Note: the PDK is modified. The flow below ran on ASAP7 with modified .lib files, in which the cells' delays, pin capacitances and power were randomly rescaled. The results are therefore not those of the original ASAP7. The other PDK files (.lef, .gds, wire RC) are unchanged.

[src/rtl/hex_scan_ctrl.sv]
// hex_scan_ctrl: time-multiplexed hex display driver for NDIG seven-segment digits.
// A prescaler paces the digit scan. LOAD captures a new value into a shadow
// register, and that value reaches the display register only at a frame
// boundary, so a frame never shows a mix of old and new digits.
module hex_scan_ctrl #(
  parameter int unsigned NDIG = 8,
  parameter int unsigned DIV  = 100000
) (
  input  logic              CLK,
  input  logic              RST,
  input  logic [4*NDIG-1:0] VAL,
  input  logic [NDIG-1:0]   DP,
  input  logic              LOAD,
  input  logic              BLANK_LZ,
  input  logic              EN,
  output logic [7:0]        SSEG_CA,
  output logic [NDIG-1:0]   SSEG_AN,
  output logic              FRAME,
  output logic              PEND
);

  localparam int unsigned VAL_W = 4 * NDIG;
  localparam int unsigned IDX_W = (NDIG > 1) ? $clog2(NDIG) : 1;
  localparam int unsigned PRE_W = (DIV > 1) ? $clog2(DIV) : 1;

  localparam logic [PRE_W-1:0] PRE_LAST = PRE_W'(DIV - 1);
  localparam logic [IDX_W-1:0] IDX_LAST = IDX_W'(NDIG - 1);

  // Segment pattern for one hex nibble, active low, {g,f,e,d,c,b,a}
  function automatic logic [6:0] seg7(input logic [3:0] nib);
    logic [6:0] s;
    case (nib)
      4'h0:    s = 7'h40;
      4'h1:    s = 7'h79;
      4'h2:    s = 7'h24;
      4'h3:    s = 7'h30;
      4'h4:    s = 7'h19;
      4'h5:    s = 7'h12;
      4'h6:    s = 7'h02;
      4'h7:    s = 7'h78;
      4'h8:    s = 7'h00;
      4'h9:    s = 7'h10;
      4'hA:    s = 7'h08;
      4'hB:    s = 7'h03;
      4'hC:    s = 7'h46;
      4'hD:    s = 7'h21;
      4'hE:    s = 7'h06;
      default: s = 7'h0E;
    endcase
    return s;
  endfunction

  // State registers
  logic [PRE_W-1:0] presc_q,    presc_d;
  logic [IDX_W-1:0] idx_q,      idx_d;
  logic [VAL_W-1:0] shad_val_q, shad_val_d;
  logic [NDIG-1:0]  shad_dp_q,  shad_dp_d;
  logic [VAL_W-1:0] disp_val_q, disp_val_d;
  logic [NDIG-1:0]  disp_dp_q,  disp_dp_d;
  logic             pend_q,     pend_d;
  logic             frame_q,    frame_d;
  logic [NDIG-1:0]  an_q,       an_d;
  logic [7:0]       ca_q,       ca_d;

  // Scan timing decode
  logic tick_c;
  logic boundary_c;

  // Current-digit decode taken from the display register
  logic [VAL_W-1:0] disp_sh_c;
  logic [3:0]       nib_c;
  logic             dp_c;
  logic             blank_c;

  // Prescaler wrap and frame boundary detection
  always_comb begin
    tick_c     = (presc_q == PRE_LAST);
    boundary_c = tick_c && (idx_q == IDX_LAST);
  end

  // Prescaler and digit index advance
  always_comb begin
    presc_d = presc_q + PRE_W'(1);
    idx_d   = idx_q;
    if (tick_c) begin
      presc_d = '0;
      if (idx_q == IDX_LAST) begin
        idx_d = '0;
      end else begin
        idx_d = idx_q + IDX_W'(1);
      end
    end
  end

  // Shadow capture, pending flag and frame-aligned commit to the display register
  always_comb begin
    shad_val_d = shad_val_q;
    shad_dp_d  = shad_dp_q;
    disp_val_d = disp_val_q;
    disp_dp_d  = disp_dp_q;
    pend_d     = pend_q;
    frame_d    = boundary_c;
    if (LOAD) begin
      shad_val_d = VAL;
      shad_dp_d  = DP;
    end
    if (boundary_c) begin
      // A LOAD landing on the boundary bypasses the shadow and shows at once
      if (LOAD) begin
        disp_val_d = VAL;
        disp_dp_d  = DP;
      end else if (pend_q) begin
        disp_val_d = shad_val_q;
        disp_dp_d  = shad_dp_q;
      end
      pend_d = 1'b0;
    end else if (LOAD) begin
      pend_d = 1'b1;
    end
  end

  // Select the active digit's nibble, decimal point and leading-zero blanking
  always_comb begin
    disp_sh_c = disp_val_q >> {idx_q, 2'b00};
    nib_c     = 4'(disp_sh_c);
    dp_c      = 1'(disp_dp_q >> idx_q);
    // Blank when this nibble and everything above it is zero; digit 0 always shows
    blank_c   = BLANK_LZ && (idx_q != '0) && (disp_sh_c == '0);
  end

  // Anode and cathode patterns for the next cycle
  always_comb begin
    an_d = '1;
    ca_d = 8'hFF;
    if (EN) begin
      an_d = ~(NDIG'(1) << idx_q);
    end
    ca_d[7]   = ~dp_c;
    ca_d[6:0] = blank_c ? 7'h7F : seg7(nib_c);
  end

  // All state on the rising edge, asynchronous active-high reset
  always_ff @(posedge CLK or posedge RST) begin
    if (RST) begin
      presc_q    <= '0;
      idx_q      <= '0;
      shad_val_q <= '0;
      shad_dp_q  <= '0;
      disp_val_q <= '0;
      disp_dp_q  <= '0;
      pend_q     <= 1'b0;
      frame_q    <= 1'b0;
      an_q       <= '1;
      ca_q       <= 8'hFF;
    end else begin
      presc_q    <= presc_d;
      idx_q      <= idx_d;
      shad_val_q <= shad_val_d;
      shad_dp_q  <= shad_dp_d;
      disp_val_q <= disp_val_d;
      disp_dp_q  <= disp_dp_d;
      pend_q     <= pend_d;
      frame_q    <= frame_d;
      an_q       <= an_d;
      ca_q       <= ca_d;
    end
  end

  assign SSEG_AN = an_q;
  assign SSEG_CA = ca_q;
  assign FRAME   = frame_q;
  assign PEND    = pend_q;

endmodule

[config.mk]
export PLATFORM = asap7
export DESIGN_NAME = hex_scan_ctrl
export DESIGN_NICKNAME = d
export VERILOG_FILES = /design/src/rtl/hex_scan_ctrl.sv
export SDC_FILE = /design/constraint.sdc
export NUM_CORES = 1
export LEC_CHECK = 0
export ABC_AREA = 0
export BUFFER_PORTS_ARGS = -buffer_cell BUFx2_ASAP7_75t_R
export CAP_MARGIN = 20
export CORE_MARGIN = 1.2
export CORE_UTILIZATION = 30
export CORNER = WC
export DETAILED_ROUTE_END_ITERATION = 16
export PLACE_DENSITY = 0.54
export SLEW_MARGIN = 5
export SYNTH_ARGS = -nofsm -noshare
export SYNTH_HDL_FRONTEND = slang
export SYNTH_SLANG_ARGS = --single-unit
export WC_NLDM_LIB_FILES = /design/modified/asap7sc7p5t_AO_RVT_SS_nldm_211120.lib /design/modified/asap7sc7p5t_INVBUF_RVT_SS_nldm_220122.lib /design/modified/asap7sc7p5t_OA_RVT_SS_nldm_211120.lib /design/modified/asap7sc7p5t_SIMPLE_RVT_SS_nldm_211120.lib /design/modified/asap7sc7p5t_SEQ_RVT_SS_nldm_220123.lib
[constraint.sdc]
# times in ps, capacitances in fF
create_clock -name CLK -period 510 [get_ports CLK]
set_input_delay 76.5 -clock CLK [delete_from_list [all_inputs] [get_ports CLK]]
set_output_delay 76.5 -clock CLK [all_outputs]
set_load 5 [all_outputs]
[asap7_excerpts/config.mk]
# From asap7/config.mk (excerpt)
# A value set with ?= is a default, which the design's own settings replace.
export DONT_USE_CELLS          = *x1p*_ASAP7* *xp*_ASAP7*
export DONT_USE_CELLS          += SDF* ICG*
export PLACE_DENSITY ?= 0.60
export MIN_ROUTING_LAYER       ?= M2
export MIN_CLK_ROUTING_LAYER   ?= M4
export MAX_ROUTING_LAYER       ?= M7
[asap7_excerpts/tech.lef]
# From asap7/lef/asap7_tech_1x_201209.lef (excerpt)
LAYER M2
  TYPE ROUTING ;
  DIRECTION HORIZONTAL ;
  WIDTH 0.018 ;
  PITCH 0.045 0.036 ;
END M2
LAYER M3
  TYPE ROUTING ;
  DIRECTION VERTICAL ;
  PITCH 0.036 ;
  WIDTH 0.018 ;
END M3
LAYER M4
  TYPE ROUTING ;
  DIRECTION HORIZONTAL ;
  PITCH 0.048 ;
  WIDTH 0.024 ;
END M4
LAYER M5
  TYPE ROUTING ;
  DIRECTION VERTICAL ;
  PITCH 0.048 ;
  WIDTH 0.024 ;
END M5
LAYER M6
  TYPE ROUTING ;
  DIRECTION HORIZONTAL ;
  PITCH 0.064 ;
  WIDTH 0.032 ;
END M6
LAYER M7
  TYPE ROUTING ;
  DIRECTION VERTICAL ;
  PITCH 0.064 ;
  WIDTH 0.032 ;
  TYPE ROUTING ;
  DIRECTION VERTICAL ;
END M7
# From asap7/lef/asap7sc7p5t_28_R_1x_220121a.lef (excerpt)
SITE asap7sc7p5t
  CLASS CORE ;
  SIZE 0.054 BY 0.270 ;
END asap7sc7p5t
[asap7_excerpts/setRC.tcl]
# From asap7/setRC.tcl (excerpt)
# Resistance in kohm and capacitance in fF, per um of wire. Final timing uses extracted values instead.
set_layer_rc -layer M2 -resistance 4.62311E-02 -capacitance 1.84542E-01
set_layer_rc -layer M3 -resistance 3.63251E-02 -capacitance 1.53955E-01
set_layer_rc -layer M4 -resistance 2.03083E-02 -capacitance 1.89434E-01
set_layer_rc -layer M5 -resistance 1.93005E-02 -capacitance 1.71593E-01
set_layer_rc -layer M6 -resistance 1.18619E-02 -capacitance 1.76146E-01
set_layer_rc -layer M7 -resistance 1.25311E-02 -capacitance 1.47030E-01
set_wire_rc -signal -resistance 3.23151E-02 -capacitance 1.73323E-01
set_wire_rc -clock -resistance 5.13971E-02 -capacitance 1.44549E-01
[asap7_excerpts/modified/cells.lib]
/* modified .lib (not the original values) */
/* An excerpt, not the whole library; the values are the modified ones that the flow read. It holds,
   for a selection of cell families, the type with the most instances after synthesis (run 1). Some
   cells of the worst setup path after synthesis (run 1) are included. Some of that path's arcs have
   their delay table, with only the index points near the path's slews and loads. Where several
   tables fit an arc's edges, the slowest sets its delay; tables that set no delay on this path are
   left out. The other tables are samples, cut to their first index points. All files have the units
   and conditions of the first. Everything else is left out. */
/* /design/modified/asap7sc7p5t_AO_RVT_SS_nldm_211120.lib (modified) */
library (asap7sc7p5t_AO_RVT_SS_nldm_211120) {
  delay_model : table_lookup;
  capacitive_load_unit (1,ff);
  leakage_power_unit : "1pW";
  time_unit : "1ps";
  voltage_unit : "1V";
  nom_voltage : 0.63;
  lu_table_template (delay_template_7x7_x1) {
    variable_1 : input_net_transition;
    variable_2 : total_output_net_capacitance;
  }
  cell (AO21x2_ASAP7_75t_R) {
    area : 0.10206;
    leakage_power () {
      value : 3291.93;
    }
    pin (Y) {
      direction : output;
      function : "(A1 * A2) + (B)";
      max_capacitance : 92.16;
      timing () {
        related_pin : "A2";
        timing_sense : positive_unate;
        timing_type : combinational;
        cell_rise (delay_template_7x7_x1) {
          index_1 ("10, 20, 40");
          index_2 ("1.44, 2.88");
          values ( \
            "29.3192, 34.8307", \
            "32.4136, 37.8518", \
            "38.4102, 43.8243" \
          );
        }
      }
    }
    pin (A1) {
      direction : input;
      capacitance : 0.561299;
      rise_capacitance : 0.561299;
      fall_capacitance : 0.553746;
    }
    pin (A2) {
      direction : input;
      capacitance : 0.577358;
      rise_capacitance : 0.577358;
      fall_capacitance : 0.577244;
    }
    pin (B) {
      direction : input;
      capacitance : 0.578014;
      rise_capacitance : 0.573922;
      fall_capacitance : 0.578014;
    }
  }
  cell (AOI21x1_ASAP7_75t_R) {
    area : 0.11664;
    pin (Y) {
      direction : output;
      function : "(!A1 * !B) + (!A2 * !B)";
      max_capacitance : 23.04;
      timing () {
        related_pin : "B";
        timing_sense : negative_unate;
        timing_type : combinational;
        when : "(A1 * !A2)";
        cell_rise (delay_template_7x7_x1) {
          index_1 ("20, 40");
          index_2 ("5.76, 11.52");
          values ( \
            "49.3012, 83.8598", \
            "55.3897, 90.1014" \
          );
        }
      }
    }
    pin (A1) {
      direction : input;
      capacitance : 1.1221;
      rise_capacitance : 1.11268;
      fall_capacitance : 1.1221;
    }
    pin (A2) {
      direction : input;
      capacitance : 0.965034;
      rise_capacitance : 0.965034;
      fall_capacitance : 0.962582;
    }
    pin (B) {
      direction : input;
      capacitance : 1.16232;
      rise_capacitance : 1.16232;
      fall_capacitance : 1.16002;
    }
  }
}
/* /design/modified/asap7sc7p5t_INVBUF_RVT_SS_nldm_220122.lib (modified) */
library (asap7sc7p5t_INVBUF_RVT_SS_nldm_211120) {
  lu_table_template (delay_template_7x7_x1) {
    variable_1 : input_net_transition;
    variable_2 : total_output_net_capacitance;
  }
  cell (BUFx2_ASAP7_75t_R) {
    area : 0.0729;
    leakage_power () {
      value : 2432.81;
    }
    pin (Y) {
      direction : output;
      function : "A";
      max_capacitance : 92.16;
      timing () {
        related_pin : "A";
        timing_sense : positive_unate;
        timing_type : combinational;
        cell_rise (delay_template_7x7_x1) {
          index_1 ("80, 160");
          index_2 ("1.44, 2.88, 5.76");
          values ( \
            "35.6391, 39.7757, 47.2278", \
            "46.3074, 50.6972, 58.2059" \
          );
        }
      }
    }
    pin (A) {
      direction : input;
      capacitance : 0.63819;
      rise_capacitance : 0.63819;
      fall_capacitance : 0.638033;
    }
  }
  cell (BUFx6f_ASAP7_75t_R) {
    area : 0.1458;
    pin (Y) {
      direction : output;
      function : "A";
      max_capacitance : 184.32;
      timing () {
        related_pin : "A";
        timing_sense : positive_unate;
        timing_type : combinational;
        cell_fall (delay_template_7x7_x1) {
          index_1 ("20, 40");
          index_2 ("5.76, 11.52");
          values ( \
            "24.4663, 28.757", \
            "29.7131, 33.9813" \
          );
        }
      }
    }
    pin (A) {
      direction : input;
      capacitance : 1.41024;
      rise_capacitance : 1.41024;
      fall_capacitance : 1.40871;
    }
  }
  cell (INVx1_ASAP7_75t_R) {
    area : 0.04374;
    leakage_power () {
      value : 997.093;
    }
    pin (Y) {
      direction : output;
      function : "!A";
      max_capacitance : 46.08;
      timing () {
        related_pin : "A";
        timing_sense : negative_unate;
        timing_type : combinational;
        cell_rise (delay_template_7x7_x1) {
          index_1 ("5, 10, 20");
          index_2 ("0.72, 1.44, 2.88");
          values ( \
            "7.15394, 10.5288, 17.1927", \
            "8.42796, 11.8261, 18.4976", \
            "10.9512, 14.4207, 21.1072" \
          );
        }
      }
    }
    pin (A) {
      direction : input;
      capacitance : 0.792909;
      rise_capacitance : 0.792909;
      fall_capacitance : 0.792013;
    }
  }
}
/* /design/modified/asap7sc7p5t_OA_RVT_SS_nldm_211120.lib (modified) */
library (asap7sc7p5t_OA_RVT_SS_nldm_211120) {
  lu_table_template (delay_template_7x7_x1) {
    variable_1 : input_net_transition;
    variable_2 : total_output_net_capacitance;
  }
  power_lut_template (power_template_7x7_x1) {
    variable_1 : input_transition_time;
    variable_2 : total_output_net_capacitance;
  }
  cell (OA21x2_ASAP7_75t_R) {
    area : 0.10206;
    leakage_power () {
      value : 3019.77;
    }
    pin (Y) {
      direction : output;
      function : "(A1 * B) + (A2 * B)";
      max_capacitance : 92.16;
      timing () {
        related_pin : "A1";
        timing_sense : positive_unate;
        timing_type : combinational;
        cell_rise (delay_template_7x7_x1) {
          index_1 ("5, 10");
          index_2 ("1.44, 2.88, 5.76");
          values ( \
            "20.8361, 24.8397, 31.8274", \
            "21.8926, 25.9016, 32.8916" \
          );
        }
      }
      internal_power () {
        related_pin : "B";
        when : "(!A1 * A2)";
        rise_power (power_template_7x7_x1) {
          index_1 ("5, 10, 20");
          index_2 ("1.44, 2.88, 5.76");
          values ( \
            "0.251907, 0.262973, 0.273283", \
            "0.248382, 0.259058, 0.269546", \
            "0.242429, 0.252097, 0.26257" \
          );
        }
      }
    }
    pin (A1) {
      direction : input;
      capacitance : 0.600216;
      rise_capacitance : 0.594747;
      fall_capacitance : 0.600216;
    }
    pin (A2) {
      direction : input;
      capacitance : 0.635221;
      rise_capacitance : 0.635221;
      fall_capacitance : 0.63431;
    }
    pin (B) {
      direction : input;
      capacitance : 0.621981;
      rise_capacitance : 0.621981;
      fall_capacitance : 0.61489;
    }
  }
}
/* /design/modified/asap7sc7p5t_SIMPLE_RVT_SS_nldm_211120.lib (modified) */
library (asap7sc7p5t_SIMPLE_RVT_SS_nldm_211120) {
  lu_table_template (delay_template_7x7_x1) {
    variable_1 : input_net_transition;
    variable_2 : total_output_net_capacitance;
  }
  power_lut_template (power_template_7x7_x1) {
    variable_1 : input_transition_time;
    variable_2 : total_output_net_capacitance;
  }
  cell (AND2x2_ASAP7_75t_R) {
    area : 0.08748;
    leakage_power () {
      value : 2981.17;
    }
    pin (Y) {
      direction : output;
      function : "(A * B)";
      max_capacitance : 92.16;
      timing () {
        related_pin : "A";
        timing_sense : positive_unate;
        timing_type : combinational;
        cell_rise (delay_template_7x7_x1) {
          index_1 ("5, 10");
          index_2 ("1.44, 2.88");
          values ( \
            "25.4984, 30.6112", \
            "26.7834, 31.8936" \
          );
        }
      }
    }
    pin (A) {
      direction : input;
      capacitance : 0.55937;
      rise_capacitance : 0.55937;
      fall_capacitance : 0.546442;
    }
    pin (B) {
      direction : input;
      capacitance : 0.612985;
      rise_capacitance : 0.61236;
      fall_capacitance : 0.612985;
    }
  }
  cell (MAJx2_ASAP7_75t_R) {
    area : 0.13122;
    leakage_power () {
      value : 3740;
    }
    pin (Y) {
      direction : output;
      function : "(A * B) + (A * C) + (B * C)";
      max_capacitance : 92.16;
      timing () {
        related_pin : "A";
        timing_sense : positive_unate;
        timing_type : combinational;
        cell_rise (delay_template_7x7_x1) {
          index_1 ("5, 10, 20");
          index_2 ("1.44, 2.88");
          values ( \
            "19.026, 22.5597", \
            "19.9412, 23.4651", \
            "21.8595, 25.3756" \
          );
        }
      }
    }
    pin (A) {
      direction : input;
      capacitance : 0.578115;
      rise_capacitance : 0.577818;
      fall_capacitance : 0.578115;
    }
    pin (B) {
      direction : input;
      capacitance : 1.08808;
      rise_capacitance : 1.07934;
      fall_capacitance : 1.08808;
    }
    pin (C) {
      direction : input;
      capacitance : 0.917926;
      rise_capacitance : 0.917926;
      fall_capacitance : 0.916151;
    }
  }
  cell (NAND2x1_ASAP7_75t_R) {
    area : 0.08748;
    leakage_power () {
      value : 1642.04;
    }
    pin (Y) {
      direction : output;
      function : "(!A) + (!B)";
      max_capacitance : 46.08;
      timing () {
        related_pin : "A";
        timing_sense : negative_unate;
        timing_type : combinational;
        cell_rise (delay_template_7x7_x1) {
          index_1 ("5, 10, 20");
          index_2 ("0.72, 1.44, 2.88");
          values ( \
            "12.3789, 16.3041, 23.989", \
            "13.7386, 17.6975, 25.4143", \
            "16.6642, 20.5991, 28.3162" \
          );
        }
      }
      internal_power () {
        related_pin : "B";
        rise_power (power_template_7x7_x1) {
          index_1 ("5, 10");
          index_2 ("0.72, 1.44");
          values ( \
            "0.212123, 0.218757", \
            "0.203411, 0.211718" \
          );
        }
      }
    }
    pin (A) {
      direction : input;
      capacitance : 1.22087;
      rise_capacitance : 1.22087;
      fall_capacitance : 1.17799;
    }
    pin (B) {
      direction : input;
      capacitance : 1.22027;
      rise_capacitance : 1.22014;
      fall_capacitance : 1.22027;
    }
  }
  cell (NOR2x1_ASAP7_75t_R) {
    area : 0.08748;
    leakage_power () {
      value : 2312.83;
    }
    pin (Y) {
      direction : output;
      function : "(!A * !B)";
      max_capacitance : 46.08;
      timing () {
        related_pin : "A";
        timing_sense : negative_unate;
        timing_type : combinational;
        cell_rise (delay_template_7x7_x1) {
          index_1 ("5, 10, 20");
          index_2 ("0.72, 1.44, 2.88");
          values ( \
            "14.6419, 19.5245, 29.1832", \
            "16.3556, 21.2745, 30.9728", \
            "19.3223, 24.2779, 34.0352" \
          );
        }
      }
    }
    pin (A) {
      direction : input;
      capacitance : 1.06243;
      rise_capacitance : 1.03179;
      fall_capacitance : 1.06243;
    }
    pin (B) {
      direction : input;
      capacitance : 1.07989;
      rise_capacitance : 1.07989;
      fall_capacitance : 1.07794;
    }
  }
  cell (OR3x1_ASAP7_75t_R) {
    area : 0.08748;
    leakage_power () {
      value : 2030.94;
    }
    pin (Y) {
      direction : output;
      function : "(A) + (B) + (C)";
      max_capacitance : 46.08;
    }
    pin (A) {
      direction : input;
      capacitance : 0.598605;
      rise_capacitance : 0.598605;
      fall_capacitance : 0.597799;
    }
    pin (B) {
      direction : input;
      capacitance : 0.556884;
      rise_capacitance : 0.549697;
      fall_capacitance : 0.556884;
    }
    pin (C) {
      direction : input;
      capacitance : 0.557452;
      rise_capacitance : 0.547714;
      fall_capacitance : 0.557452;
    }
  }
  cell (OR4x2_ASAP7_75t_R) {
    area : 0.11664;
    pin (Y) {
      direction : output;
      function : "(A) + (B) + (C) + (D)";
      max_capacitance : 92.16;
      timing () {
        related_pin : "D";
        timing_sense : positive_unate;
        timing_type : combinational;
        cell_fall (delay_template_7x7_x1) {
          index_1 ("10, 20, 40");
          index_2 ("1.44, 2.88");
          values ( \
            "55.8667, 61.5925", \
            "57.3122, 63.0328", \
            "59.7521, 65.4666" \
          );
        }
      }
    }
    pin (A) {
      direction : input;
      capacitance : 0.602121;
      rise_capacitance : 0.602121;
      fall_capacitance : 0.598998;
    }
    pin (B) {
      direction : input;
      capacitance : 0.553467;
      rise_capacitance : 0.547184;
      fall_capacitance : 0.553467;
    }
    pin (C) {
      direction : input;
      capacitance : 0.550882;
      rise_capacitance : 0.543473;
      fall_capacitance : 0.550882;
    }
    pin (D) {
      direction : input;
      capacitance : 0.570381;
      rise_capacitance : 0.560195;
      fall_capacitance : 0.570381;
    }
  }
  cell (OR5x1_ASAP7_75t_R) {
    area : 0.11664;
    pin (Y) {
      direction : output;
      function : "(A) + (B) + (C) + (D) + (E)";
      max_capacitance : 46.08;
      timing () {
        related_pin : "D";
        timing_sense : positive_unate;
        timing_type : combinational;
        cell_fall (delay_template_7x7_x1) {
          index_1 ("10, 20, 40");
          index_2 ("0.72, 1.44");
          values ( \
            "55.1229, 60.6505", \
            "56.6447, 62.1711", \
            "59.2122, 64.7342" \
          );
        }
      }
    }
    pin (A) {
      direction : input;
      capacitance : 0.526533;
      rise_capacitance : 0.526533;
      fall_capacitance : 0.524264;
    }
    pin (B) {
      direction : input;
      capacitance : 0.473866;
      rise_capacitance : 0.467068;
      fall_capacitance : 0.473866;
    }
    pin (C) {
      direction : input;
      capacitance : 0.472181;
      rise_capacitance : 0.463333;
      fall_capacitance : 0.472181;
    }
    pin (D) {
      direction : input;
      capacitance : 0.473577;
      rise_capacitance : 0.463154;
      fall_capacitance : 0.473577;
    }
    pin (E) {
      direction : input;
      capacitance : 0.51412;
      rise_capacitance : 0.50262;
      fall_capacitance : 0.51412;
    }
  }
  cell (TIEHIx1_ASAP7_75t_R) {
    area : 0.04374;
    leakage_power () {
      value : 1.00438;
    }
    pin (H) {
      direction : output;
      function : "1";
    }
  }
  cell (XOR2x2_ASAP7_75t_R) {
    area : 0.16038;
    leakage_power () {
      value : 3785.26;
    }
    pin (Y) {
      direction : output;
      function : "(A * !B) + (!A * B)";
      max_capacitance : 92.16;
      timing () {
        related_pin : "A";
        timing_sense : positive_unate;
        timing_type : combinational;
        when : "!B";
        cell_rise (delay_template_7x7_x1) {
          index_1 ("5, 10");
          index_2 ("1.44, 2.88, 5.76");
          values ( \
            "27.5371, 32.6269, 41.3966", \
            "28.7513, 33.8303, 42.5938" \
          );
        }
      }
    }
    pin (A) {
      direction : input;
      capacitance : 1.02518;
      rise_capacitance : 0.948043;
      fall_capacitance : 1.02518;
    }
    pin (B) {
      direction : input;
      capacitance : 1.0904;
      rise_capacitance : 1.0904;
      fall_capacitance : 1.08071;
    }
  }
}
/* /design/modified/asap7sc7p5t_SEQ_RVT_SS_nldm_220123.lib (modified) */
library (asap7sc7p5t_SEQ_RVT_SS_nldm_220123) {
  lu_table_template (delay_template_7x7) {
    variable_1 : input_net_transition;
    variable_2 : total_output_net_capacitance;
  }
  power_lut_template (passive_power_template_7x1) {
    variable_1 : input_transition_time;
  }
  cell (DFFASRHQNx1_ASAP7_75t_R) {
    area : 0.37908;
    leakage_power () {
      value : 3563.91;
    }
    pin (QN) {
      direction : output;
      function : "IQN";
      max_capacitance : 46.08;
      timing () {
        related_pin : "CLK";
        timing_sense : non_unate;
        timing_type : rising_edge;
        cell_fall (delay_template_7x7) {
          index_1 ("5, 10");
          index_2 ("2.88, 5.76");
          values ( \
            "76.8816, 92.0886", \
            "78.255, 93.4516" \
          );
        }
      }
    }
    pin (CLK) {
      direction : input;
      capacitance : 0.407943;
      rise_capacitance : 0.407943;
      fall_capacitance : 0.407392;
      internal_power () {
        when : "(!D * !RESETN * !SETN * !QN)";
        rise_power (passive_power_template_7x1) {
          index_1 ("5, 10, 20");
          values ( \
            "0.227127, 0.225445, 0.22278" \
          );
        }
      }
    }
    pin (D) {
      direction : input;
      capacitance : 0.496142;
      rise_capacitance : 0.496142;
      fall_capacitance : 0.490391;
    }
    pin (RESETN) {
      direction : input;
      capacitance : 0.661783;
      rise_capacitance : 0.661783;
      fall_capacitance : 0.659002;
    }
    pin (SETN) {
      direction : input;
      capacitance : 0.964825;
      rise_capacitance : 0.964825;
      fall_capacitance : 0.964346;
    }
    ff (IQN,IQNN) {
      clear : "!SETN";
      clocked_on : "CLK";
      next_state : "!D";
      preset : "!RESETN";
    }
  }
}
(results with the modified .lib)
After elaboration in Yosys (flattened, before gate mapping)
Memories as Yosys holds them, arrays and structs flattened.
Cells that the tools add are included.
Widths: inputs -> output; s select.
- register bits: 118
- bits in latches: 0
- memory bits (writable): 0
- ROM bits: 112
- bits of input ports: 45
- output and inout bits: 18
- word-level logic and storage cells: 38
- memories: 1
- memories (name ; words ; bits a word ; read ports ; clocked after Yosys merged registers in ; write ports ; RTL line ; text):
    (name not given) ; 16 ; 7 ; 1 ; 0 ; 0 ; 32 ; case (nib)
- add/sub/neg operators: 2
- multipliers: 0
- div/mod/pow operators: 0
- magnitude comparators: 0
- equality and inequality tests: 2
- shifts and indexed selects: 3
- muxes and demuxes: 10
- bitwise gates (word level): 2
- reduce and logical (&&, ||, !) cells: 8
- operators by type and width (cell ; number):
    $mux 32 ; 2
    $logic_not 32->1 ; 1
    $shr 32x5->32 ; 1
    $mux 8 ; 3
    $add 17x1->17 const B ; 1
    $eq 17x17->1 const B ; 1
    $mux 17 ; 1
    $not 8->8 ; 1
    $shl 1x3->8 const A ; 1
    $shr 8x3->1 ; 1
    $mux 7 ; 1
    $reduce_bool 2->1 ; 2
    $add 3x1->3 const B ; 1
    $eq 3x3->1 const B ; 1
    $logic_and 1x1->1 ; 3
    $mux 3 ; 1
    $reduce_bool 3->1 ; 1
    $mux 1 ; 2
    $reduce_and 2->1 ; 1
    $not 1->1 ; 1

Longest topological paths before layout
Gate-level depths: netlist (run 1).
- depth after elaboration: 4
- mapped depth: 10

Worst setup path after synthesis (run 1)
OpenSTA, ideal clock, no wires.
- kind: register -> register
- start: register presc_q[10]
- end: register disp_dp_q[0]
- library setup time: 24.9 ps
- arrival: 470.8 ps
- required time: 485.1 ps
- slack: 14.2 ps
- cell stages (with the launch flop): 9
- path through: DFFASRHQNx1 -> OR2x2 -> OR5x1 -> OR5x1 -> BUFx6f -> OR4x2 -> AOI21x1 -> BUFx2 -> AO21x2
- word-level cells in the longest chain between the ends: 3
- ends and longest elaborated chain (what ; RTL line ; text):
    from (decl) ; 54 ; logic [PRE_W-1:0] presc_q, presc_d;
    from (signal assigned) ; 156 ; presc_q <= presc_d;
    $eq 17x17->1 ; 77 ; tick_c = (presc_q == PRE_LAST);
    $logic_and 1x1->1 ; 78 ; boundary_c = tick_c && (idx_q == IDX_LAST);
    $reduce_and 2->1 (no source line) ; n/a ;
    to (signal assigned) ; 161 ; disp_dp_q <= disp_dp_d;
    to (decl) ; 59 ; logic [NDIG-1:0] disp_dp_q, disp_dp_d;
Every way passes these cells.
A chain may end at the register's enable or synchronous reset.

Worst setup path in the final report (run 1)
- start: register presc_q[10]
- end: register disp_val_q[20]
- word-level cells in the longest chain between the ends: 3
- ends and longest elaborated chain (what ; RTL line ; text):
    $eq 17x17->1 ; 77 ;
    $logic_and 1x1->1 ; 78 ;
    $reduce_and 2->1 (no source line) ; n/a ;
    to (signal assigned) ; 160 ; disp_val_q <= disp_val_d;
    to (decl) ; 58 ; logic [VAL_W-1:0] disp_val_q, disp_val_d;
Every way passes these cells.

The excerpt's cells in the synthesized netlist (run 1)
- instances and area (library cell ; number ; area (sq um)):
    DFFASRHQNx1 ; 118 ; 44.731
    NAND2x1 ; 56 ; 4.899
    NOR2x1 ; 46 ; 4.024
    OA21x2 ; 45 ; 4.593
    AO21x2 ; 40 ; 4.082
    INVx1 ; 38 ; 1.662
    AND2x2 ; 33 ; 2.887
    BUFx2 ; 24 ; 1.750
    OR3x1 ; 12 ; 1.050
    XOR2x2 ; 9 ; 1.443
    OR5x1 ; 7 ; 0.816
    BUFx6f ; 5 ; 0.729
    AOI21x1 ; 5 ; 0.583
    OR4x2 ; 2 ; 0.233
    MAJx2 ; 1 ; 0.131
    TIEHIx1 ; 1 ; 0.044
    types not in the excerpt (16) ; 88 ; 9.783
    all cells ; 530 ; 83.441

Worst setup path after synthesis (run 1), arc by arc
OpenSTA, ideal clock, no wires.
- kind: register -> register
- launch clock arrival: 0.0 ps
- arc by arc (library cell ; timing arc ; edge in and out ; input transition (ps) ; fanout ; load (fF) ; cell delay (ps)):
    DFFASRHQNx1 ; CLK to QN ; rise to fall ; 0.0 ; 5 ; 3.94 ; 81.1
    OR2x2 ; B to Y ; fall to fall ; 51.8 ; 1 ; 0.47 ; 34.7
    OR5x1 ; D to Y ; fall to fall ; 10.7 ; 1 ; 0.47 ; 53.3
    OR5x1 ; D to Y ; fall to fall ; 18.2 ; 1 ; 1.41 ; 61.7
    BUFx6f ; A to Y ; fall to fall ; 26.5 ; 10 ; 6.98 ; 27.1
    OR4x2 ; D to Y ; fall to fall ; 14.6 ; 3 ; 2.57 ; 61.0
    AOI21x1 ; B to Y ; fall to rise ; 26.8 ; 8 ; 8.19 ; 66.0
    BUFx2 ; A to Y ; rise to rise ; 118.8 ; 10 ; 5.63 ; 52.2
    AO21x2 ; A2 to Y ; rise to rise ; 36.3 ; 1 ; 0.50 ; 33.7
- arrival: 470.8 ps
- required time: 485.1 ps
- slack: 14.2 ps

(results with the modified .lib)
==> impl_metrics.tcl, run 1 <==
set metrics [dict create \
    synthCells 530 \
    crit_type "flop to flop" \
    regToRegSetupSlack_ps 28 \
    drive_above_1_share 0.4116 \
    critPathArrivalTime_ps 569 \
    outcome "completed" \
    hold_ws_ps 5.315 \
    synth.area.top_cells "DFFASRHQNx1 54%, NAND2x1 5.9%, OA21x2 5.5%" \
    dieArea_um2 363.9 \
    power.total_mw 0.5530 \
    setup_violations 0 \
    ys_warn_count 1 \
    rsz0062_at_grt "no" \
    final_area_um2 104.8 \
    place.gp.congestion 0.5621 \
    yosys.cell_count.top_type "DFFASRHQNx1" \
    synthArstFlopShare 1.000 \
    dr_wl_m4_um 97 \
    globalRouteOverflowTotal 0 \
    setup.worst_path.start "presc_q[10]" \
    setup_slack_ps 28.43 \
    end_kind "flop" \
    place_ws_ps 35.73 \
    cp_max_fo 34 \
    holdCritPathClass "primary input to flop" \
    wl_m3_um 789 \
    place_inst 819 \
    power_leakage_nw 1254 \
    core_area_um2 273.9 \
    p_per_area_nw_per_um2 5276 \
    antenna_cells 0 \
    wl_per_cell_um 1.812 \
    ir_drop_mv 1.743 \
    synth-seq-cells 118 \
    relSlewSlack 0.07035 \
    cts_buffers 17 \
    start_util 0.3046 \
    syn_area_per_cell_um2 0.1574 \
    critPathLaunchType "flop" \
    clkSlewWorstSetupHoldPaths_ps 17 \
    yosys.area.top_type_share 0.5361 \
    root_buffer "BUFx4" \
    die_w_um 19.08 \
    path_cells "OR2x2 > OR5x1 > OR5x1 > OR4x2 > AOI21x1 > BUFx24 > NOR2x2 > AO21x2" \
    wirelength_mm 1.625 \
    final_nets 807 \
    grt_pass1_vias 5176 \
    fin_util 0.3826 \
    synth_commonest_cells "118 x DFFASRHQNx1, 56 x NAND2x1, 46 x NOR2x1" \
    track_usage 0.05440 \
    synth_top_area_cell "DFFASRHQNx1" \
    drcViolationCount 0 \
    grt_pass1_wl_mm 2.574 \
    max_stage_delay_ps 71 \
    cts_tree "done" \
    tns_ps 0 \
    synth_cell_types 32 \
    final_hold_viol_count 0 \
    path_common_cell "OR5x1" \
    drtIter0Drc 94 \
    synth_seq_area_share 0.5361 \
    finalMaxSlewViolations 0 \
    dr.pass1.iters 3 \
    std_cell_rows 61 \
    ant_nets 0 \
    ys.flop_type "DFFASRHQNx1" \
    critPathSlowestCell "DFFASRHQNx1" \
    nFillCells 1301 \
    clockBufferDepth 2 \
    drv_cap 0 \
    place_hpwl_mm 1.159 \
    worstPathRequired_ps 598 \
    dpl-instance-area_um2 95.95 \
    period_share 0.9442 \
    timing.rr.start "presc_q[10]" \
    clock-sinks 118 \
    ios 63 \
    layout.cells.non_filler 897 \
    m2Wirelength_um 694 \
    insertion_delay_ps 100 \
    die_y_um 19.08 \
    period_minus_slack_ps 481.6 \
    cts.htree.levels 4 \
    area_growth_pct 25.60 \
    grt_start_max_net_pins 81 \
    worstRegToRegCells 8 \
    tightest_slew_ps 297.5 \
    skew_ps 8.734 \
    routed-via-count 5540 \
    timing.fmax_mhz 2077 \
    rr_endpoint "disp_val_q[20]" \
    io_buffers 62 \
    vias_per_cell 6.176 \
    syn_area_um2 83.44 \
    crit_end "disp_val_q[20]" \
]
-- power by group --
group	leakage, nW	switching, mW	total [mW]	internal (mW)
sequential	272	0.00933	0.208	0.199
combinational	872	0.0304	0.0740	0.0427
clock	110	0.0873	0.271	0.183
total	1250	0.127	0.553	0.425
-- how the worst min path moves through the flow --
| stage | start | endpoint | slack (ps) | depth (start not counted) |
|---|---|---|---|---|
| after floorplan | presc_q[0] | presc_q[0] | 65 | 0 |
| after global placement | shad_dp_q[4] | shad_dp_q[4] | 70 | 2 |
| after detailed placement | shad_dp_q[4] | shad_dp_q[4] | 70 | 2 |
| after CTS | VAL[9] | shad_val_q[9] | 0.9 | 2 |
| after global routing | VAL[7] | shad_val_q[7] | 0.6 | 2 |
| final | VAL[7] | shad_val_q[7] | 5 | 2 |
-- state kept, by name, summed over array words and instances (netlist names) --
register    cells
disp_val_q     32
PEND            1
presc_q        17
SSEG_CA         8
shad_dp_q       8
idx_q           3
shad_val_q     32
disp_dp_q       8
SSEG_AN         8
FRAME           1
-- cell type report --
class / instances / area [um2] / area share
clock inverters: 8 / 0.4374 / 0.004174
multi-input cells: 344 / 35.28 / 0.3367
well taps: 122 / 3.558 / 0.03395
tie cells: 118 / 5.161 / 0.04925
clock buffers: 24 / 4.053 / 0.03868
flip-flops and latches: 118 / 44.73 / 0.4268
repair buffers: 125 / 9.842 / 0.09391
inverters: 38 / 1.735 / 0.01656
-- layer usage --
| metal | part of all wire | up-vias | global-route usage |
|---|---|---|---|
| M4 | 0.060 | 48 | 0.01960 |
| M7 | 0 | - | 0 |
| M3 | 0.49 | 218 | 0.1028 |
| M6 | 0 | 0 | 0 |
| M5 | 0.028 | 0 | 0.01672 |
| M1 | - | 2134 | - |
| M2 | 0.43 | 3140 | 0.1288 |
-- kinds of logic after synthesis --
| logic type | Yosys count | synth area share |
|---|---|---|
| compound gates | 144 | 0.1868 |
| xor+xnor | 13 | 0.02499 |
| fa+ha+maj | 1 | 0.001573 |
| buf+inv | 67 | 0.04962 |
| flops | 118 | 0.5361 |
| other cells | 1 | 0.0005242 |
| simple gates | 186 | 0.2004 |
-- worst max-delay path: cells and delay by family, from the launching register on --
| family | cells | cell delay (ps) |
|---|---|---|
| AOI/OAI and AO/OA | 2 | 82 |
| buffers and inverters | 1 | 42 |
| DFF | 1 | 71 |
| and+or+nand+nor | 5 | 246 |
-- cell usage in the layout, fill, tap and decap left out, drive strengths merged, types with 4 or more instances in the layout --
| cell | synthesis | layout |
|---|---|---|
| AND4 | 5 | 5 |
| NAND2 | 56 | 56 |
| OA21 | 45 | 45 |
| OAI21 | 8 | 8 |
| OR3 | 12 | 12 |
| OR4 | 6 | 6 |
| INV | 38 | 46 |
| OR2 | 6 | 6 |
| AND2 | 33 | 33 |
| AOI21 | 5 | 5 |
| XOR2 | 9 | 9 |
| AO221 | 6 | 6 |
| NOR2 | 46 | 46 |
| TIEHI | 1 | 118 |
| OA211 | 9 | 9 |
| AO21 | 61 | 61 |
| OR5 | 7 | 7 |
| XNOR2 | 4 | 4 |
| DFFASRHQN | 118 | 118 |
| BUF | 29 | 149 |
| AND3 | 13 | 13 |
-- repair_timing --
action / in CTS / in global routing
setup buffers: 0 / 7
endpoints found under the setup margin: 0 / 21
gates resized for setup: 0 / 13
endpoints found under the hold margin: 0 / 38
hold buffers: 0 / 38
Power figures use the tool's default switching activity.
==> run 2, diff against run 1 <==
--- a/config.mk
+++ b/config.mk
@@ -11,6 +11,7 @@
 export CORE_MARGIN = 1.2
 export CORE_UTILIZATION = 30
 export CORNER = WC
+export CTS_BUF_LIST = BUFx16f_ASAP7_75t_R
 export DETAILED_ROUTE_END_ITERATION = 16
 export PLACE_DENSITY = 0.54
 export SLEW_MARGIN = 5
(results with the modified .lib)
==> run 2 against run 1 <==
  * Die area did not move
  * Design area shrank 1.4%
  * Clock-buffer cell count decreased by 7
  * Setup slack got worse by 4.4 ps
  * First-iteration DRC count decreased by 2.1%
  * Register-to-register slack got worse by 4 ps
  * Clock power up 37%
  * Routed wire length shrank 1.1%
  * Critical path type unchanged
  * Critical endpoint unchanged
==> impl_metrics.tcl, run 2 (synthesis results as in run 1) <==
set metrics [dict create \
    die_w_um 19.08 \
    cts.htree.levels 4 \
    cp_max_fo 34 \
    place.gp.congestion 0.5621 \
    rsz0062_at_grt "no" \
    holdCritPathClass "primary input to flop" \
    power_leakage_nw 1255 \
    place_ws_ps 35.73 \
    die_y_um 19.08 \
    setup_slack_ps 24.07 \
    finalMaxSlewViolations 0 \
    outcome "completed" \
    final_area_um2 103.3 \
    seq_power_share 0.322 \
    drive_above_1_share 0.3673 \
    ctsHoldBuffers 0 \
    core_area_um2 273.9 \
    path_cells "OR2x2 > OR5x1 > OR5x1 > OR4x2 > AOI21x1 > BUFx24 > NOR2x2 > AO21x2" \
    period_minus_slack_ps 485.9 \
    clock-sinks 118 \
    p_int_mw 0.5027 \
    wl_per_cell_um 1.875 \
    end_kind "flop" \
    track_usage 0.05444 \
    timing.fmax_mhz 2058 \
    std_cell_rows 61 \
    area_growth_pct 23.80 \
    max_stage_delay_ps 71 \
    cts_buffers 17 \
    start_util 0.3046 \
    worstPathRequired_ps 562 \
    place_hpwl_mm 1.159 \
    critPathArrivalTime_ps 538 \
    hold_ws_ps 29.54 \
    clockBufferDepth 2 \
    globalRouteOverflowTotal 0 \
    grt_pass1_vias 5171 \
    pwr-share-comb 0.105 \
    root_buffer "BUFx16f" \
    ant_nets 0 \
    dieArea_um2 363.9 \
    ir_drop_mv 3.835 \
    skew_ps 15.92 \
    vias_per_cell 6.210 \
    grt_pass1_wl_mm 2.577 \
    critPathSlowestCell "DFFASRHQNx1" \
    final_hold_viol_count 0 \
    insertion_delay_ps 74 \
    grt_start_max_net_pins 81 \
    io_buffers 62 \
    routed-via-count 5322 \
    final_cell_mix "118 x DFFASRHQNx1, 118 x TIEHIx1, 79 x BUFx2" \
    ios 63 \
    setup_violations 0 \
    dr.pass1.iters 3 \
    swShare 0.2213 \
    p_sw_mw 0.1432 \
    drcViolationCount 0 \
    dpl-instance-area_um2 95.95 \
    tns_ps 0 \
    path_common_cell "OR5x1" \
    period_share 0.9528 \
    crit_type "flop to flop" \
    tightest_slew_ps 298.0 \
    antenna_cells 0 \
    clkSlewWorstSetupHoldPaths_ps 12 \
    drtIter0Drc 92 \
    drv_cap 0 \
    final_nets 767 \
    power_frac_clock 0.572 \
    power.total_mw 0.6471 \
    p_per_area_nw_per_um2 6265 \
    critPathLaunchType "flop" \
    cts_tree "done" \
    wirelength_mm 1.607 \
    reg_top3 "disp_val_q: 32 flops, shad_val_q: 32 flops, presc_q: 17 flops" \
    relSlewSlack 0.06888 \
]
## run 2: cell types whose count changed in the layout (fill, tap and decap cells not counted), sizes merged
cell,before,now
INV,46,53
BUF,149,102
## run 2: layout make-up
| cell class | instances | area, um2 |
|---|---|---|
| clock buffers | 17 | 5.453 |
| flip-flops and latches | 118 | 44.73 |
| inverters | 38 | 1.735 |
| multi-input cells | 344 | 34.93 |
| well taps | 122 | 3.558 |
| fillers | 1288 | 170.6 |
| tie cells | 118 | 5.161 |
| repair buffers | 85 | 6.926 |
| clock inverters | 15 | 0.8019 |
## run 2: final timing paths
kind | depth (start not counted) | end | start | slack, ps
min in group asynchronous | 2 | presc_q[13] | RST | 42
worst max register to register | 8 | disp_val_q[20] | presc_q[9] | 24
worst max-delay path | 8 | disp_val_q[20] | presc_q[9] | 24
worst min register to register | 2 | shad_val_q[10] | shad_val_q[10] | 70
max in group asynchronous | 3 | disp_val_q[22] | RST | 312
worst min-delay path | 2 | shad_val_q[10] | VAL[10] | 30
## run 2: stage by stage
stage | utilization | std cells
finish | 0.3771 | 857
floorplan | - | 647
CTS | 0.3731 | 851
detailed placement | 0.3503 | 819
global placement | 0.3503 | 819
global route | 0.3771 | 857
## run 2: worst max-delay path, delay by kind of cell (launching register included)
kind / cells / cell delay [ps]
compound gates: 2 / 82
flops: 1 / 71
simple gates: 5 / 245
buf+inv: 1 / 41
## run 2: per-layer routing
metal	up-vias	wire length, um	GRT usage
M7	-	0	0
M6	0	0	0
M5	0	48	0.01940
M4	42	85	0.01703
M3	200	777	0.1027
M2	3026	696	0.1291
M1	2054	-	-
## run 2: power by group through the flow
stage                     registers, mW  clock network, mW  logic, mW
after floorplan                   0.210                  0     0.0550
after global placement            0.211                  0     0.0671
after detailed placement          0.211                  0     0.0678
after CTS                         0.209              0.374     0.0679
after global routing              0.209              0.384     0.0717
final                             0.209              0.370     0.0682
## run 2: repair_timing
item / CTS / global route
setup buffers: 0 / 5
endpoints found under the setup margin: 0 / 13
resized for setup: 0 / 7
==> run 3, diff against run 2 <==
--- a/config.mk
+++ b/config.mk
@@ -8,12 +8,15 @@
 export ABC_AREA = 0
 export BUFFER_PORTS_ARGS = -buffer_cell BUFx2_ASAP7_75t_R
 export CAP_MARGIN = 20
+export CELL_PAD_IN_SITES_DETAIL_PLACEMENT = 0
+export CELL_PAD_IN_SITES_GLOBAL_PLACEMENT = 2
+export CORE_ASPECT_RATIO = 1.2
 export CORE_MARGIN = 1.2
-export CORE_UTILIZATION = 30
+export CORE_UTILIZATION = 38
 export CORNER = WC
 export CTS_BUF_LIST = BUFx16f_ASAP7_75t_R
 export DETAILED_ROUTE_END_ITERATION = 16
-export PLACE_DENSITY = 0.54
+export PLACE_DENSITY = 0.83
 export SLEW_MARGIN = 5
 export SYNTH_ARGS = -nofsm -noshare
 export SYNTH_HDL_FRONTEND = slang
(results with the modified .lib)
==> run 3 against run 2 <==
  * First-iteration DRC count is 11% higher
  * Combinational power is 1% lower
  * Via count is 1.6% lower
  * Non-clock buffer count is 7 lower
  * Sequential share of layout area is 0.26 points higher
  * Design area is 0.59% lower
  * Setup slack worse by 23 ps
  * Cell count is 1.3% lower
  * Largest power group unchanged
  * Highest routed layer unchanged
==> impl_metrics.tcl, run 3 (synthesis results as in run 1) <==
set metrics [dict create \
    vias_per_cell 6.190 \
    timing.fmax_mhz 1966 \
    dr.pass1.iters 4 \
    die_w_um 15.93 \
    cts.htree.levels 4 \
    max_stage_delay_ps 77 \
    crit_type "flop to flop" \
    drv_cap 0 \
    worstPathRequired_ps 565 \
    p_sw_mw 0.1466 \
    place.gp.congestion 0.5409 \
    routed-via-count 5237 \
    p_int_mw 0.5326 \
    cp_max_fo 69 \
    ant_nets 0 \
    cts_tree "done" \
    grt_start_max_net_pins 75 \
    critPathArrivalTime_ps 564 \
    track_usage 0.06313 \
    reg_top3 "disp_val_q: 32 flops, shad_val_q: 32 flops, presc_q: 17 flops" \
    holdCritPathClass "primary input to flop" \
    end_kind "flop" \
    period_minus_slack_ps 508.6 \
    clkSlewWorstSetupHoldPaths_ps 12 \
    power_leakage_nw 1233 \
    drtIter0Drc 102 \
    clock-sinks 118 \
    path_common_cell "OR5x1" \
    cpLargestDelayFamily "simple AND/OR/NAND/NOR gates" \
    relSlewSlack 0.4501 \
    globalRouteOverflowTotal 0 \
    nFillCells 1100 \
    post_cts_resized 0 \
    outcome "completed" \
    fin_util 0.4794 \
    m2Wirelength_um 588 \
    insertion_delay_ps 70 \
    path_cells "OR2x2 > OR5x1 > OR5x1 > OR4x2 > AOI21x1 > BUFx24 > NOR2x1 > AO21x2" \
    io_buffers 62 \
    place_inst 813 \
    place_hpwl_mm 1.095 \
    antenna_cells 0 \
    wirelength_mm 1.487 \
    critPathSlowestCell "DFFASRHQNx1" \
    dr_wl_m4_um 104 \
    area_growth_pct 23.07 \
    cts_buffers 17 \
    std_cell_rows 59 \
    period_share 0.9972 \
    die_y_um 18.63 \
    tns_ps 0 \
    power_frac_clock 0.595 \
    critPathLaunchType "flop" \
    seq_power_share 0.306 \
    core_area_um2 214.2 \
    wl_m3_um 739 \
    final_hold_viol_count 0 \
    grt_pass1_wl_mm 2.428 \
    tightest_slew_ps 176.0 \
    dieArea_um2 296.8 \
    top_layer "M5" \
    drcViolationCount 0 \
    finalMaxSlewViolations 0 \
    ios 63 \
    final_nets 760 \
    wl_per_cell_um 1.758 \
    layout.cells.non_filler 846 \
    drive_above_1_share 0.3558 \
    start_util 0.3896 \
    setup_violations 0 \
    skew_ps 10.05 \
    ir_drop_mv 3.768 \
    rsz0062_at_grt "yes" \
    pwr-share-comb 0.099 \
    p_per_area_nw_per_um2 6626 \
    final_cell_mix "118 x DFFASRHQNx1, 118 x TIEHIx1, 72 x BUFx2" \
    grt_pass1_vias 4998 \
    crit_buf_inv 1 \
    root_buffer "BUFx16f" \
    clockBufferDepth 2 \
    swShare 0.2155 \
]
## run 3: cell count changes in the layout (fill, tap and decap cells not counted), sizes merged
cell	before	now
INV	53	51
BUF	102	97
## run 3: area by class of cell
class | instances | area, um2 | area share
tap | 118 | 3.441 | 0.03351
clock inverter | 13 | 0.7582 | 0.007383
sequential | 118 | 44.73 | 0.4356
clock buffer | 19 | 6.094 | 0.05935
timing repair buffer | 78 | 6.240 | 0.06077
inverter | 38 | 1.735 | 0.01690
tie | 118 | 5.161 | 0.05026
multi-input combinational | 344 | 34.53 | 0.3362
## run 3: final timing paths
check	slack, ps	start	depth (start not counted)	to
max	1	presc_q[9]	8	disp_val_q[16]
min	35	DP[1]	2	shad_dp_q[1]
max reg2reg	1	presc_q[9]	8	disp_val_q[16]
min reg2reg	70	shad_val_q[3]	2	shad_val_q[3]
max in group asynchronous	337	RST	3	disp_val_q[23]
min in group asynchronous	39	RST	2	presc_q[2]
## run 3: timing repair
item                                    4_1_cts  5_1_grt
hold buffers                                  0        0
setup buffers                                 0        1
endpoints found under the setup margin        0        8
## run 3: per-stage QoR
stage	total power [mW]	hold WS [ps]	instance area, um2	setup slack [ps]
global placement	0.2774	69.77	95.76	48.39
CTS	0.6839	32.31	102.6	32.83
floorplan	0.2648	65.22	88.57	14.24
global route	0.6962	33.29	102.7	9.437
detailed placement	0.2781	70.48	95.76	41.01
finish	0.6804	35.38	102.7	1.414
## run 3: worst register-to-register path: stages (launching register included)
cell and delay, ps:
DFFASRHQNx1 77, OR2x2 33, OR5x1 55, OR5x1 63, OR4x2 65, AOI21x1 38
BUFx24 42, NOR2x1 80, AO21x2 42
## run 3: power groups by stage
| stage | clock network, mW | registers, mW | logic, mW |
|---|---|---|---|
| after floorplan | 0 | 0.210 | 0.0550 |
| after global placement | 0 | 0.211 | 0.0669 |
| after detailed placement | 0 | 0.211 | 0.0675 |
| after CTS | 0.408 | 0.208 | 0.0676 |
| after global routing | 0.416 | 0.209 | 0.0708 |
| final | 0.405 | 0.208 | 0.0674 |
## run 3: metal layers
layer / track usage / up-vias
M1: - / 2040
M2: 0.1437 / 2954
M3: 0.1225 / 199
M4: 0.02313 / 44
M5: 0.02223 / 0
M6: 0 / 0
M7: 0 / -
